--- config.mk ---
export PLATFORM = asap7
export DESIGN_NAME = regfile_wb_port
export DESIGN_NICKNAME = d
export VERILOG_FILES = /design/src/rtl/regfile_wb_port_pkg.sv /design/src/rtl/regfile_wb_port_late_fifo.sv /design/src/rtl/regfile_wb_port.sv
export SDC_FILE = /design/constraint.sdc
export NUM_CORES = 1
export LEC_CHECK = 0
export BUFFER_PORTS_ARGS = -buffer_cell BUFx2_ASAP7_75t_R
export CORE_ASPECT_RATIO = 1.5
export CORE_MARGIN = 2.5
export CORE_UTILIZATION = 57
export CORNER = TC
export DETAILED_ROUTE_END_ITERATION = 12
export PLACE_DENSITY = 0.82
export SETUP_SLACK_MARGIN = 2.0
export SYNTH_ARGS = -nofsm -noshare
export SYNTH_HDL_FRONTEND = slang
export SYNTH_HIERARCHICAL = 1
export SYNTH_MINIMUM_KEEP_SIZE = 0
export SYNTH_SLANG_ARGS = --single-unit
--- constraint.sdc ---
# times in ps, capacitances in fF
create_clock -name clk -period 460 [get_ports clk]
set_input_delay 92 -clock clk [delete_from_list [all_inputs] [get_ports clk]]
set_output_delay 92 -clock clk [all_outputs]
set_load 2 [all_outputs]
--- src/rtl/regfile_wb_port_pkg.sv ---
// Shared definitions for the register-file write-side front end.
//
// Contents:
//   DATA_W_DEF / ADDR_W_DEF / DEPTH_DEF  default widths and late-FIFO depth
//   write_enable_e                       encoding of the registered write enable
//   is_pow2()                            helper used to sanity-check DEPTH

package regfile_wb_port_pkg;

   localparam int unsigned DATA_W_DEF = 32;
   localparam int unsigned ADDR_W_DEF = 5;
   localparam int unsigned DEPTH_DEF  = 2;

   typedef enum logic {
      WE_OFF = 1'b0,
      WE_ON  = 1'b1
   } write_enable_e;

   function automatic bit is_pow2(input int unsigned val);
      return (val != 0) && ((val & (val - 1)) == 0);
   endfunction

endpackage

--- src/rtl/regfile_wb_port_late_fifo.sv ---
// wb_late_fifo: synchronous FIFO holding late results ({waddr, wdata})
// until the register file write port is free.
//
// Ports:
//   clk, rst        clock, synchronous active-high reset (empties the FIFO)
//   push_i          enqueue push_data_i (ignored while full)
//   push_data_i     payload to enqueue
//   pop_i           dequeue the head (ignored while empty)
//   head_o          current head payload (valid while !empty_o)
//   full_o          DEPTH entries held
//   empty_o         no entries held
//
// DEPTH must be a power of two so the pointers wrap naturally.

module wb_late_fifo
   import regfile_wb_port_pkg::*;
#(
   parameter int unsigned DEPTH = DEPTH_DEF,
   parameter int unsigned WIDTH = ADDR_W_DEF + DATA_W_DEF
) (
   input  logic             clk,
   input  logic             rst,
   input  logic             push_i,
   input  logic [WIDTH-1:0] push_data_i,
   input  logic             pop_i,
   output logic [WIDTH-1:0] head_o,
   output logic             full_o,
   output logic             empty_o
);

   localparam int unsigned PTR_W = (DEPTH > 1) ? $clog2(DEPTH) : 1;
   localparam int unsigned CNT_W = PTR_W + 1;

   logic [WIDTH-1:0] mem_q [DEPTH];
   logic [PTR_W-1:0] wr_ptr_q, wr_ptr_d;
   logic [PTR_W-1:0] rd_ptr_q, rd_ptr_d;
   logic [CNT_W-1:0] count_q, count_d;
   logic             do_push;
   logic             do_pop;

   assign full_o  = (count_q == CNT_W'(DEPTH));
   assign empty_o = (count_q == '0);
   assign head_o  = mem_q[rd_ptr_q];

   assign do_push = push_i && !full_o;
   assign do_pop  = pop_i && !empty_o;

   always_comb begin
      wr_ptr_d = wr_ptr_q;
      rd_ptr_d = rd_ptr_q;
      count_d  = count_q;
      if (do_push) begin
         wr_ptr_d = wr_ptr_q + PTR_W'(1);
      end
      if (do_pop) begin
         rd_ptr_d = rd_ptr_q + PTR_W'(1);
      end
      unique case ({do_push, do_pop})
         2'b10:   count_d = count_q + CNT_W'(1);
         2'b01:   count_d = count_q - CNT_W'(1);
         default: count_d = count_q;
      endcase
   end

   always_ff @(posedge clk) begin
      if (rst) begin
         wr_ptr_q <= '0;
         rd_ptr_q <= '0;
         count_q  <= '0;
      end else begin
         wr_ptr_q <= wr_ptr_d;
         rd_ptr_q <= rd_ptr_d;
         count_q  <= count_d;
      end
   end

   // Storage needs no reset: entries are only read once counted in.
   always_ff @(posedge clk) begin
      if (do_push) begin
         mem_q[wr_ptr_q] <= push_data_i;
      end
   end

endmodule

--- src/rtl/regfile_wb_port.sv ---
// regfile_wb_port: write-side front end of the general-purpose register file.
// Merges single-cycle pipeline writebacks with late results (loads, mul/div)
// onto the single register-file write port, and keeps a per-register pending
// scoreboard for decode stalls.
//
// Ports:
//   clk, rst                               clock, synchronous active-high reset
//   pipe_we/pipe_waddr/pipe_wdata          pipeline writeback (no backpressure)
//   late_valid/late_ready/late_waddr/
//   late_wdata                             late result handshake
//   issue_valid/issue_waddr                decode issued a late-producing op
//   rf_we/rf_waddr/rf_wdata                registered register-file write port
//   busy_mask                              bit r set: late write to r pending
//   sb_conflict                            one-cycle pulse: issue to busy reg
//
// Build option:
//   WB_BYPASS_EN  when defined, a late result accepted while the FIFO is empty
//                 and the pipe is idle goes straight to the write port,
//                 saving one cycle. Priority is unchanged.
//
// Register 0 is hardwired: never written, never busy.

module regfile_wb_port
   import regfile_wb_port_pkg::*;
#(
   parameter int unsigned DEPTH  = DEPTH_DEF,
   parameter int unsigned DATA_W = DATA_W_DEF,
   parameter int unsigned ADDR_W = ADDR_W_DEF
) (
   input  logic                 clk,
   input  logic                 rst,
   input  logic                 pipe_we,
   input  logic [ADDR_W-1:0]    pipe_waddr,
   input  logic [DATA_W-1:0]    pipe_wdata,
   input  logic                 late_valid,
   output logic                 late_ready,
   input  logic [ADDR_W-1:0]    late_waddr,
   input  logic [DATA_W-1:0]    late_wdata,
   input  logic                 issue_valid,
   input  logic [ADDR_W-1:0]    issue_waddr,
   output logic                 rf_we,
   output logic [ADDR_W-1:0]    rf_waddr,
   output logic [DATA_W-1:0]    rf_wdata,
   output logic [2**ADDR_W-1:0] busy_mask,
   output logic                 sb_conflict
);

   localparam int unsigned NREG    = 2 ** ADDR_W;
   localparam int unsigned ENTRY_W = ADDR_W + DATA_W;

   write_enable_e       rf_we_q, rf_we_d;
   logic [ADDR_W-1:0]   rf_waddr_q, rf_waddr_d;
   logic [DATA_W-1:0]   rf_wdata_q, rf_wdata_d;
   logic [NREG-1:0]     busy_q, busy_d;
   logic                conflict_q, conflict_d;

   logic                pipe_act;
   logic                late_acc;
   logic                late_live;
   logic                issue_live;
   logic                bypass;
   logic                fifo_push;
   logic                fifo_pop;
   logic                fifo_full;
   logic                fifo_empty;
   logic [ENTRY_W-1:0]  fifo_head;
   logic [ADDR_W-1:0]   head_waddr;
   logic [DATA_W-1:0]   head_wdata;
   logic                late_wr;
   logic [ADDR_W-1:0]   late_wr_addr;

   // ------------------------------------------------------------------
   // Input qualification
   // ------------------------------------------------------------------
   assign pipe_act   = pipe_we && (pipe_waddr != '0);
   assign late_ready = !fifo_full;
   assign late_acc   = late_valid && !fifo_full;
   // A late result for r0 is still handshaken but simply discarded.
   assign late_live  = late_acc && (late_waddr != '0);
   assign issue_live = issue_valid && (issue_waddr != '0);

`ifdef WB_BYPASS_EN
   assign bypass = late_live && fifo_empty && !pipe_act;
`else
   assign bypass = 1'b0;
`endif

   assign fifo_push = late_live && !bypass;
   // Pipe writes have absolute priority; the head only drains in idle slots.
   assign fifo_pop  = !pipe_act && !fifo_empty;

   assign {head_waddr, head_wdata} = fifo_head;

   wb_late_fifo #(
      .DEPTH (DEPTH),
      .WIDTH (ENTRY_W)
   ) u_late_fifo (
      .clk         (clk),
      .rst         (rst),
      .push_i      (fifo_push),
      .push_data_i ({late_waddr, late_wdata}),
      .pop_i       (fifo_pop),
      .head_o      (fifo_head),
      .full_o      (fifo_full),
      .empty_o     (fifo_empty)
   );

   // ------------------------------------------------------------------
   // Write-port arbitration
   // ------------------------------------------------------------------
   always_comb begin
      rf_we_d      = WE_OFF;
      rf_waddr_d   = rf_waddr_q;
      rf_wdata_d   = rf_wdata_q;
      late_wr      = 1'b0;
      late_wr_addr = '0;
      if (pipe_act) begin
         rf_we_d    = WE_ON;
         rf_waddr_d = pipe_waddr;
         rf_wdata_d = pipe_wdata;
      end else if (fifo_pop) begin
         rf_we_d      = WE_ON;
         rf_waddr_d   = head_waddr;
         rf_wdata_d   = head_wdata;
         late_wr      = 1'b1;
         late_wr_addr = head_waddr;
      end else if (bypass) begin
         rf_we_d      = WE_ON;
         rf_waddr_d   = late_waddr;
         rf_wdata_d   = late_wdata;
         late_wr      = 1'b1;
         late_wr_addr = late_waddr;
      end
   end

   // ------------------------------------------------------------------
   // Pending scoreboard
   // ------------------------------------------------------------------
   // Clear happens on the edge that loads rf_*, so the bit is already low in
   // the cycle the write lands; the register file forwards that same cycle.
   // A new issue in the same cycle re-arms the bit (set after clear).
   always_comb begin
      busy_d     = busy_q;
      conflict_d = 1'b0;
      if (late_wr) begin
         busy_d[late_wr_addr] = 1'b0;
      end
      if (issue_live) begin
         conflict_d          = busy_q[issue_waddr];
         busy_d[issue_waddr] = 1'b1;
      end
      busy_d[0] = 1'b0;
   end

   // ------------------------------------------------------------------
   // State registers
   // ------------------------------------------------------------------
   always_ff @(posedge clk) begin
      if (rst) begin
         rf_we_q    <= WE_OFF;
         rf_waddr_q <= '0;
         rf_wdata_q <= '0;
         busy_q     <= '0;
         conflict_q <= 1'b0;
      end else begin
         rf_we_q    <= rf_we_d;
         rf_waddr_q <= rf_waddr_d;
         rf_wdata_q <= rf_wdata_d;
         busy_q     <= busy_d;
         conflict_q <= conflict_d;
      end
   end

   assign rf_we       = (rf_we_q == WE_ON);
   assign rf_waddr    = rf_waddr_q;
   assign rf_wdata    = rf_wdata_q;
   assign busy_mask   = busy_q;
   assign sb_conflict = conflict_q;

endmodule
# Yosys cells after proc, flatten, opt, wreduce, memory -nomap -nowiden
# Memory sizes are Yosys's and may differ from the RTL's. A register that Yosys moved wholly into a read port is not among the register bits.
# Index checks and enable logic that the tools add are counted.
# classes
add_sub_neg	4
magnitude_cmp	4
eq_ne	3
mux	22
bitwise	4
n_reduce_logical	19
# op_table
operator	count
$mux 32	4
$and 32x32->32	1
$not 32->32	1
$or 32x32->32	1
$mux 5	4
$reduce_bool 5->1	3
$lt 5x6->1 const B	2
$demux 1 s5	2
$ge 5x1->1 const B	2
$mux 1	10
$logic_and 1x1->1	9
$bmux 1 s5	1
$eq 2x2->1 const B	2
$pmux 2 s2	1
$reduce_bool 2->1	2
$logic_not 1->1	3
$add 1x1->1 const B	2
$add 2x1->2 const B	1
$eq 2x1->1 const B	1
$logic_not 2->1	1
$reduce_or 2->1	1
$sub 2x1->2 const B	1
$not 1->1	1
# word_totals
reg_bits	75
ram_bits	74
input_bits	84
out_inout_bits	72
word_cells	66
n_memories	1
# mem_list
memory	words	word_bits	read_ports	rd_clocked_by_memory_dff	wr	line_no	text
u_late_fifo.mem_q	2	37	1	1	1	regfile_wb_port_late_fifo.sv:34	logic [WIDTH-1:0] mem_q [DEPTH];

# Depth between registers and ports, before layout
# Gate-level depths: netlist of run 1.
# depth
word_depth	15
depth_mapped	11
ltp_nobuf	9

# Modules after synthesis
# The synthesis of run 1 kept the hierarchy.
# by_module_without_submodules
module	instances	cells_each	area_each_um2	seq_area_each_um2
regfile_wb_port	1	517	58.247	20.412
wb_late_fifo	1	390	51.336	23.036

# Worst setup path before layout of run 1
# Ideal clock, no wire load.
# synth_timing
path_type	in2reg
start	in pipe_waddr[2]
end	reg (tool-made name)
setup_time_ps	16.9
arrival_time_ps	357.4
required_time_ps	443.1
setup_slack_ps	85.8
stages	10
n_path_buf	3
cell_sequence	OR5x1 NAND2x1 BUFx6f BUFx6f BUFx2 AND2x2 INVx1 OR2x2 XOR2x2 AND2x2
# synth_rtl
element	line_no	text
start, declared	regfile_wb_port.sv:33	input logic [ADDR_W-1:0] pipe_waddr,

# Final worst setup path of run 1
# layout_timing
start	reg u_late_fifo.count_q[1]
end	mem u_late_fifo/mem_q[1][8] in the netlist's numbering
# layout_via
elab_chain_len	7
# layout_lines
element	line_no	text
start, declared	regfile_wb_port_late_fifo.sv:37	logic [CNT_W-1:0] count_q, count_d;
start signal, assigned	regfile_wb_port_late_fifo.sv:73	count_q <= count_d;
$eq 2x2->1	regfile_wb_port_late_fifo.sv:41	assign full_o = (count_q == CNT_W'(DEPTH));
via fifo_full	regfile_wb_port.sv:64	logic fifo_full;
$logic_not 1->1	regfile_wb_port.sv:77	assign late_acc = late_valid && !fifo_full;
$logic_and 1x1->1	regfile_wb_port.sv:77	
$logic_and 1x1->1	regfile_wb_port.sv:79	assign late_live = late_acc && (late_waddr != '0);
via fifo_push	regfile_wb_port.sv:62	logic fifo_push;
$logic_and 1x1->1	regfile_wb_port_late_fifo.sv:45	assign do_push = push_i && !full_o;
$mux 1	regfile_wb_port_late_fifo.sv:79	if (do_push) begin
$mux 1 (not written as such)	regfile_wb_port_late_fifo.sv:80	mem_q[wr_ptr_q] <= push_data_i;
end, declared	regfile_wb_port_late_fifo.sv:34	
# The timed path passes the listed nets, and every way through them passes these cells.

==> reports/metrics.cfg, run 1 <==
[run_status]
status=finished, final reports clean

[grt]
grt_use_m2_pct=15.4
grt_pass1_vias=7263
m4_usage_pct=4.18
grt_pass1_wl_um=3710
track_usage_pct=8.04
gr-total-overflow=0
grt_max_degree=75
use_m3_pct=15.7
grt-busiest-layer=M3

[drt]
post_drt_wl_per_cell_um=2.06
drt_wl_total_um=2400
drc_errors=0
num_vias=7639
firstDrtPassIters=4
ant_nets=0
drtIter0Drc=176
via_per_inst=6.57

[clocking]
postCtsSetupBuffers=0
ctsResizeCount=0
clockRootBuffer=BUFx4
hold_buffers=0
clk_pin_slew_ps=16
htreeDepth=4
cts_buffers=17
cts_sinks=149
clkLatencyLatePin_ps=83
clockBufferDepth=2
cts_tree=done

[hold_path]
whs_path_depth=2
hold_class=in2reg
hold_end=u_late_fifo/mem_q[0][19]$_DFFE_PP_
worstHoldStart=late_wdata[19]

[cells_and_area]
nFillCells=1009
multi_input_comb_area_um2=52.2
drive_gt1_share_pct=39.3
regArea_um2=43.5
fin_nets=1110
n_antenna_cell=0
areaGrowthSynthToFinish_pct=14.1

[critical_path]
path_max_fanout=64
r2r-end=u_late_fifo/mem_q[1][8]$_DFFE_PP_
crit_start=u_late_fifo/count_q[1]$_SDFFE_PP0P_
r2r_start=u_late_fifo/count_q[1]$_SDFFE_PP0P_
cpLargestDelayFamily=simple AND/OR/NAND/NOR gates
crit_buf_inv=4
r2r_cells=9
critical_path_class=reg2reg
end_kind=flip-flop
critPathLaunchType=flip-flop
crit_arrival_ps=472
reg2reg_slack_ps=64
crit_slowest_cell=DFFHQNx1
worstPathRequired_ps=536
cpMostUsedCell=INVx1
path_cells=INVx1 > NAND2x1 > INVx1 > INVx1 > AND3x1 > OA211x2 > BUFx10 > NOR2x1 > AO21x2
cpPeakStageDelay_ps=70

[power_and_ir_drop]
power_leakage_nw=107
p_switching_mw=0.376
vdd_ir_drop_max_v=0.00584
pwr_density_cell_nw_per_um2=10700
power_switching_share_pct=28.1
intPower_mw=0.960
seqPwrFrac_pct=43.0
pwr-share-clk_pct=30.2
comb_power_share_pct=26.8

[timing]
setup_viol=0
tightestPinTransition_ps=136
rsz0062_at_grt=false
layout_min_cycle_time_ps=396
maxSlewViolCount=0
final_hold_viol_count=0
tns_ps=0
finalCritPeriodShare_pct=86.2
fmax_mhz=2520
hold_slack_ps=30.2
skew_ps=4.71
slew_headroom_pct=57.4

[synth]
synth-seq-cells=149
syn_inst=907
syn_area_per_cell_um2=0.121
seq_area_frac_synth_pct=39.6
synth_cell_types=32
syn_nets=991
yosysWarnings=33
syn-cell-area_um2=110

[floorplanning]
std_cell_rows=62
die_area_um2=359
fp.dieW_um=16.3
ioPinCount=156
core_area_um2=188
die_h_um=22.0
start_util_pct=58.3

[flow_run]
maxCapViolCount=0

[placed_design]
port-buffer-count=154
gp_congestion=0.553
dp_hpwl_um=1860

stage by stage:
stage	util, %	instances	cell area (µm²)	setup WS (ps)	power, mW
floorplan	-	907	110	85.8	0.904
finish	66.5	1163	125	63.6	1.34
global placement	63.4	1131	119	78.9	0.940
detailed placement	63.4	1131	119	74.9	0.944
global route	66.5	1163	125	58.8	1.37
CTS	66.5	1163	125	87.6	1.34
worst max path at each step:
stage,endpoint,slack (ps),depth (start not counted)
3_3_place_gp,u_late_fifo/mem_q[1][12]$_DFFE_PP_,79,7
5_1_grt,u_late_fifo/mem_q[1][11]$_DFFE_PP_,59,9
4_1_cts,u_late_fifo/mem_q[1][10]$_DFFE_PP_,88,9
6_report,u_late_fifo/mem_q[1][8]$_DFFE_PP_,64,9
2_1_floorplan,flip-flop,86,10
3_5_place_dp,u_late_fifo/mem_q[1][8]$_DFFE_PP_,75,7
synth_stat cells:
cell type  number  share of area [%]
INVx1         162                6.5
BUFx3           6               0.48
NOR2x1         78                6.2
AOI211x1        1               0.16
NOR3x1          1               0.15
AO21x2         50                4.7
OA211x2        87                9.3
AO22x1          1               0.12
BUFx6f          7               0.93
AND2x2         11               0.88
AND4x2          2               0.21
AO221x1         2               0.27
XOR2x2          1               0.15
AND3x1         25                2.0
BUFx2          43                2.9
BUFx12f         7                1.7
NAND2x1       106                8.5
AO33x2          1               0.13
INVx2           1              0.053
OR4x1           3               0.28
TIELOx1         1              0.040
DFFHQNx1      149                 40
AO31x2          1               0.21
OR2x2           1              0.080
OR3x1          13                1.0
AO32x1          2               0.21
AOI21x1        33                3.5
BUFx4f          2               0.21
OR5x1           2               0.21
OA21x2         54                5.0
AND4x1          6               0.56
AO21x1         48                3.8
layout by cell type (no fill, tap or decap), types with 11 or more instances in the layout:
master	instances
INVx1	161
AND2x2	11
AO21x1	48
BUFx10	22
OA211x2	87
NOR2x1	78
AOI21x1	33
NAND2x1	106
AO21x2	50
OA21x2	54
OR3x1	13
AND3x1	25
DFFHQNx1	148
BUFx2	154
cell type report:
type | instances | share of cell area [%]
Clock buffer | 25 | 4.30
Clock inverter | 7 | 0.455
Inverter | 163 | 5.72
Multi-Input combinational cell | 529 | 41.7
Sequential cell | 149 | 34.7
Tap cell | 124 | 2.89
Tie cell | 1 | 0.0350
Timing Repair Buffer | 165 | 10.1
state kept, by name, summed over array words and instances, names as in the netlist, named ones only:
signal                flops
u_late_fifo/mem_q        74
u_late_fifo/rd_ptr_q      1
rf_we                     1
u_late_fifo/wr_ptr_q      1
u_late_fifo/count_q       2
rf_wdata                 32
rf_waddr                  5
sb_conflict               1
busy_mask                31
layer usage:
metal | wire [µm] | up-vias
M1 | - | 3188
M2 | 834 | 3974
M3 | 1110 | 365
M4 | 276 | 110
M5 | 178 | 2
M6 | 0 | 0
M7 | 0 | -
logic make-up after synthesis:
| logic type | after synthesis | share of synthesized area (%) |
|---|---|---|
| AOI/OAI and AO/OA | 280 | 27.4 |
| buffers and inverters | 228 | 12.7 |
| DFF | 149 | 39.6 |
| other | 1 | 0.0399 |
| and+or+nand+nor | 248 | 20.1 |
| xor gates and xnor gates | 1 | 0.146 |
worst reg2reg max path, delay by kind of cell, from the launching register on:
kind | cells | stage delay [ps]
compound gates | 2 | 88
buf+inv | 4 | 96
flops | 1 | 70
simple gates | 3 | 135
power groups by stage:
| stage | clock, mW | combinational [mW] | sequential [mW] |
|---|---|---|---|
| floorplan | 0 | 0.326 | 0.579 |
| CTS | 0.407 | 0.360 | 0.575 |
| detailed placement | 0 | 0.358 | 0.586 |
| global placement | 0 | 0.354 | 0.586 |
| finish | 0.404 | 0.358 | 0.574 |
| global route | 0.419 | 0.377 | 0.578 |
Power figures use the tool's default switching activity.
==> inputs of run 2 (changes only) <==
==> constraint.sdc (replaced) <==
# times in ps, capacitances in fF
create_clock -name clk -period 460 [get_ports clk]
set_input_delay 23 -clock clk [delete_from_list [all_inputs] [get_ports clk]]
set_output_delay 23 -clock clk [all_outputs]
set_load 2 [all_outputs]
==> run 2 against run 1 <==
  * Clock power is 3% lower
  * Fmax is 0.38% higher
  * Clock skew is 1.4 ps higher
  * Via count is 18% higher
  * Largest power group unchanged
  * Critical path type unchanged
  * Final cell count is 20% higher
  * Global-route usage is 1.4 points higher
==> reports/metrics.cfg, run 2 (synthesis gave the netlist of run 1 again) <==
[clocking]
hold_buffers=232  ; +232
clockRootBuffer=BUFx4
clkLatencyLatePin_ps=85  ; about the same
htreeDepth=4  ; unchanged
ctsResizeCount=0  ; unchanged
clk_pin_slew_ps=16  ; about the same
clockBufferDepth=2  ; unchanged
cts_tree=done
cts_buffers=17  ; unchanged
postCtsSetupBuffers=0  ; unchanged
cts_sinks=149  ; unchanged

[cells_and_area]
multi_input_comb_area_um2=52.2  ; unchanged
top_register=u_late_fifo/mem_q
final_common_cell=BUFx2
regArea_um2=43.5  ; unchanged
largest_reg_flops=74  ; unchanged
n_antenna_cell=0  ; unchanged
fin_nets=1346  ; +21%
nFillCells=851  ; -16%
areaGrowthSynthToFinish_pct=29.4
drive_gt1_share_pct=50.5  ; +11 points
layout_common_cells=BUFx2 (389), INVx1 (161), DFFHQNx1 (148)
final_area_um2=142  ; +13%

[critical_path]
cpLargestDelayFamily=buffers and inverters
critical_path_class=reg2reg
worstPathRequired_ps=537  ; about the same
cpPeakStageDelay_ps=68  ; -2 ps
critPathLaunchType=flip-flop
path_max_fanout=44  ; -31%
crit_slowest_cell=DFFHQNx1
path_cells=INVx1 > NAND2x1 > INVx1 > INVx1 > AND3x1 > OA211x2 > BUFx6f > NOR2x1 > AO21x2 > BUFx2
crit_arrival_ps=472  ; about the same
end_kind=flip-flop
crit_buf_inv=5  ; +1
cpMostUsedCell=INVx1

[grt]
track_usage_pct=9.43  ; +1.4 points
gr-total-overflow=0  ; unchanged
grt_pass1_wl_um=4400  ; +19%
grt_max_degree=73  ; -2.7%
grt_pass1_vias=8769  ; +21%

[power_and_ir_drop]
pwr_density_cell_nw_per_um2=9810  ; -8.1%
power_leakage_nw=123  ; +15%
vdd_ir_drop_max_v=0.00555  ; -5.1%

[timing]
tns_ps=0  ; unchanged
tightestPinTransition_ps=168  ; +31.4 ps
layout_min_cycle_time_ps=395  ; -1.52 ps
slew_headroom_pct=47.6  ; -9.8 points
fmax_mhz=2530  ; +0.38%
rsz0062_at_grt=false
maxSlewViolCount=0  ; unchanged
finalCritPeriodShare_pct=85.8  ; -0.33 points
hold_slack_ps=5.04  ; -25.2 ps
setup_viol=0  ; unchanged
setup_slack_ps=65.1  ; +1.52 ps
final_hold_viol_count=0  ; unchanged
skew_ps=6.11  ; +1.40 ps

[placed_design]
dp_hpwl_um=1840  ; -1.0%
gp_congestion=0.556  ; +0.47%
port-buffer-count=154  ; unchanged
placed_cell_area_um2=119  ; about the same
post-place-ws_ps=107  ; +32.5 ps

[drt]
via_per_inst=6.46  ; -1.7%
drtIter0Drc=301  ; +71%
post_drt_wl_per_cell_um=2.02  ; -2.1%
drt_wl_total_um=2830  ; +18%
firstDrtPassIters=4  ; unchanged
num_vias=9035  ; +18%
drc_errors=0  ; unchanged
ant_nets=0  ; unchanged

[floorplanning]
core_area_um2=188  ; unchanged
ioPinCount=156  ; unchanged
die_area_um2=359  ; unchanged
die_h_um=22.0  ; unchanged
std_cell_rows=62  ; unchanged
fp.dieW_um=16.3  ; unchanged
start_util_pct=58.3  ; unchanged

[hold_path]
hold_class=in2reg

[run_status]
status=finished, final reports clean

[flow_run]
maxCapViolCount=0  ; unchanged

[run 2: layer usage]
metal	track usage (%)	vias to the layer above	routed length [µm]
M1	-	3660	-
M2	17.5	4707	920
M3	20.6	566	1440
M4	4.44	100	340
M5	3.12	2	123
M6	0	0	0
M7	0	-	0
[run 2: layout make-up]
class / count / share of cell area, %
clock buffers: 29 / 3.87
clock inverters: 3 / 0.154
multi-input cells: 529 / 36.8
well taps: 124 / 2.55
repair buffers: 401 / 20.9
inverters: 163 / 5.05
tie cells: 1 / 0.0309
flip-flops and latches: 149 / 30.7
[run 2: worst paths after layout]
check / slack [ps] / startpoint / to / cells past startpoint
hold reg to reg: 66 / busy_mask[20]$_SDFF_PP0_ / busy_mask[20]$_SDFF_PP0_ / 2
hold / removal: 5 / pipe_wdata[14] / rf_wdata[14]$_SDFFE_PP0P_ / 4
setup reg to reg: 65 / u_late_fifo/count_q[1]$_SDFFE_PP0P_ / u_late_fifo/mem_q[1][8]$_DFFE_PP_ / 10
setup / recovery: 65 / u_late_fifo/count_q[1]$_SDFFE_PP0P_ / u_late_fifo/mem_q[1][8]$_DFFE_PP_ / 10
[run 2: power by group]
| group | total [mW] | internal, mW | switching (mW) | leakage (nW) |
|---|---|---|---|---|
| clock | 0.390 | 0.243 | 0.147 | 8.26 |
| combinational | 0.424 | 0.238 | 0.186 | 80.5 |
| sequential | 0.577 | 0.516 | 0.0611 | 33.8 |
[run 2: tightest hold or removal path, cell delays in order]
cell	delay (ps)
BUFx2	15
BUFx2	17
BUFx2	17
OA211x2	30
[run 2: through the flow]
step           std cells  power, mW  utilization, %
2_1_floorplan        907      0.904               -
3_3_place_gp        1133      0.937            63.3
3_5_place_dp        1133      0.941            63.3
4_1_cts             1397       1.38            75.3
5_1_grt             1399       1.43            75.4
6_report            1399       1.39            75.4
==> inputs of run 3 (changes only) <==
--- a/config.mk
+++ b/config.mk
@@ -9,8 +9,8 @@
 export CORE_ASPECT_RATIO = 1.5
 export CORE_MARGIN = 2.5
-export CORE_UTILIZATION = 57
+export CORE_UTILIZATION = 61
 export CORNER = TC
 export DETAILED_ROUTE_END_ITERATION = 12
-export PLACE_DENSITY = 0.82
+export PLACE_DENSITY = 0.87
 export SETUP_SLACK_MARGIN = 2.0
 export SYNTH_ARGS = -nofsm -noshare
==> constraint.sdc (replaced) <==
# times in ps, capacitances in fF
create_clock -name clk -period 510 [get_ports clk]
set_input_delay 51 -clock clk [delete_from_list [all_inputs] [get_ports clk]]
set_output_delay 51 -clock clk [all_outputs]
set_load 2 [all_outputs]
==> run 3 against run 2 <==
  * Via count decreased by 9.9%
  * Die area decreased by 4.8%
  * Clock skew decreased by 0.43 ps
  * Count of clock-buffer cells in the layout decreased by 9
  * First-iteration DRC count decreased by 6.6%
  * Global-route usage decreased by 0.75 points
  * Utilization decreased by 1.1 points
  * Sequential power decreased by 10%
  * Final cell count decreased by 12%
  * Critical path type unchanged
==> reports/metrics.cfg, run 3 (synthesis gave the netlist of run 1 again) <==
[placed_design]
dp_hpwl_um=1860  ; +1.2%
gp_congestion=0.552  ; -0.68%
port-buffer-count=154  ; unchanged

[power_and_ir_drop]
power_leakage_nw=112  ; -8.9%
seqPwrFrac_pct=42.7  ; +1.2 points
pwr-share-clk_pct=29.9  ; +1.9 points
power_switching_share_pct=30.3  ; +1.9 points
intPower_mw=0.847  ; -15%
p_switching_mw=0.368  ; -6.7%
pwr_density_cell_nw_per_um2=9300  ; -5.3%
vdd_ir_drop_max_v=0.00461  ; -17%
comb_power_share_pct=27.4  ; -3.0 points

[timing]
maxSlewViolCount=0  ; unchanged
tns_ps=0  ; unchanged
skew_ps=5.69  ; -0.426 ps
final_hold_viol_count=0  ; unchanged
slew_headroom_pct=42.1  ; -5.5 points
tightestPinTransition_ps=185  ; +17.6 ps
setup_viol=0  ; unchanged
rsz0062_at_grt=false
hold_slack_ps=5.05  ; +0.0157 ps
finalCritPeriodShare_pct=78.3  ; -7.5 points
layout_min_cycle_time_ps=399  ; +4.61 ps
fmax_mhz=2500  ; -1.2%

[clocking]
ctsResizeCount=0  ; unchanged
clk_pin_slew_ps=19  ; +3 ps
clockBufferDepth=2  ; unchanged
cts_sinks=149  ; unchanged
postCtsSetupBuffers=0  ; unchanged
cts_buffers=17  ; unchanged
htreeDepth=4  ; unchanged
hold_buffers=70  ; -70%
cts_tree=done
clkLatencyLatePin_ps=85  ; about the same
clockRootBuffer=BUFx4

[grt]
grt_pass1_vias=7743  ; -12%
grt_pass1_wl_um=3870  ; -12%
gr-total-overflow=0  ; unchanged
grt_max_degree=57  ; -22%
track_usage_pct=8.68  ; -0.75 points

[critical_path]
r2r_start=u_late_fifo/count_q[1]$_SDFFE_PP0P_
critPathLaunchType=flip-flop
cpMostUsedCell=INVx1
reg2reg_slack_ps=111  ; +45 ps
r2r-end=u_late_fifo/mem_q[0][5]$_DFFE_PP_
path_cells=INVx1 > NAND2x1 > INVx1 > INVx1 > AND3x1 > OA211x2 > BUFx6f > NOR2x1 > AO21x2
path_max_fanout=30  ; -32%
crit_buf_inv=4  ; -1
cpLargestDelayFamily=compound AO/OA/AOI/OAI gates
r2r_cells=9  ; -1
path_depth=9  ; -1
critical_path_class=reg2reg
cpPeakStageDelay_ps=81  ; +13 ps
crit_arrival_ps=476  ; +4 ps
end_kind=flip-flop
worstPathRequired_ps=587  ; +50 ps
crit_slowest_cell=OA211x2

[drt]
drtIter0Drc=281  ; -6.6%
ant_nets=0  ; unchanged
drt_wl_total_um=2520  ; -11%
post_drt_wl_per_cell_um=2.04  ; +1.2%
firstDrtPassIters=4  ; unchanged
drc_errors=0  ; unchanged
via_per_inst=6.61  ; +2.3%
num_vias=8143  ; -9.9%

[hold_path]
hold_end=u_late_fifo/mem_q[0][23]$_DFFE_PP_
worstHoldStart=late_wdata[23]
hold_class=in2reg
whs_path_depth=3  ; -1

[floorplanning]
fp.dieW_um=15.9  ; -2.3%
ioPinCount=156  ; unchanged
start_util_pct=62.3  ; +4.0 points
std_cell_rows=60  ; -3.2%
die_h_um=21.4  ; -2.6%
die_area_um2=341  ; -4.8%
core_area_um2=176  ; -6.5%

[cells_and_area]
drive_gt1_share_pct=43.3  ; -7.3 points
fin_nets=1183  ; -12%
final_common_cell=BUFx2
layout_common_cells=BUFx2 (227), INVx1 (161), DFFHQNx1 (148)
top_register=u_late_fifo/mem_q
areaGrowthSynthToFinish_pct=19.3
largest_reg_flops=74  ; unchanged
n_antenna_cell=0  ; unchanged

[flow_run]
maxCapViolCount=0  ; unchanged

[run_status]
status=finished, final reports clean

## run 3: per-layer routing
layer	wire, µm	vias to the layer above	part of all wire, %	GRT usage [%]
M1	-	3334	-	-
M5	117	0	4.6	2.98
M3	1280	457	51	18.5
M4	286	89	11	3.81
M6	0	0	0	0
M7	0	-	0	0
M2	835	4263	33	16.8
## run 3: worst max path at each step
stage / endpoint / slack [ps] / startpoint
global route: u_late_fifo/mem_q[0][1]$_DFFE_PP_ / 101 / u_late_fifo/count_q[1]$_SDFFE_PP0P_
global placement: u_late_fifo/mem_q[1][12]$_DFFE_PP_ / 138 / u_late_fifo/count_q[1]$_SDFFE_PP0P_
detailed placement: u_late_fifo/mem_q[1][5]$_DFFE_PP_ / 130 / u_late_fifo/count_q[1]$_SDFFE_PP0P_
floorplan: flip-flop / 177 / pipe_waddr[2]
finish: u_late_fifo/mem_q[0][5]$_DFFE_PP_ / 111 / u_late_fifo/count_q[1]$_SDFFE_PP0P_
CTS: u_late_fifo/mem_q[0][5]$_DFFE_PP_ / 123 / u_late_fifo/count_q[1]$_SDFFE_PP0P_
## run 3: tightest hold or removal path, delay by kind of cell
kind            cells  cell delay, ps
buf+inv             2              33
compound gates      1              20
## run 3: layout make-up
cell class | count | area (µm²)
multi-input combinational | 529 | 52.2
fill | 815 | 45.1
sequential | 149 | 43.5
timing repair buffer | 238 | 17.8
inverter | 163 | 7.16
clock buffer | 20 | 4.45
tap | 120 | 3.50
clock inverter | 12 | 2.08
tie | 1 | 0.0437
## run 3: power by group through the flow
stage / Sequential, mW / Clock, mW / Combinational (mW)
finish: 0.519 / 0.363 / 0.333
CTS: 0.519 / 0.365 / 0.332
floorplan: 0.522 / 0 / 0.294
global placement: 0.530 / 0 / 0.316
detailed placement: 0.530 / 0 / 0.320
global route: 0.522 / 0.375 / 0.349
## run 3: per-stage QoR
step / util (%) / setup WS [ps] / instances / power, mW / cell area (µm²)
floorplan: - / 177 / 907 / 0.816 / 110
global placement: 67.6 / 138 / 1127 / 0.845 / 119
detailed placement: 67.6 / 130 / 1127 / 0.850 / 119
CTS: 74.2 / 123 / 1229 / 1.22 / 130
global route: 74.3 / 101 / 1232 / 1.25 / 131
finish: 74.3 / 111 / 1232 / 1.21 / 131
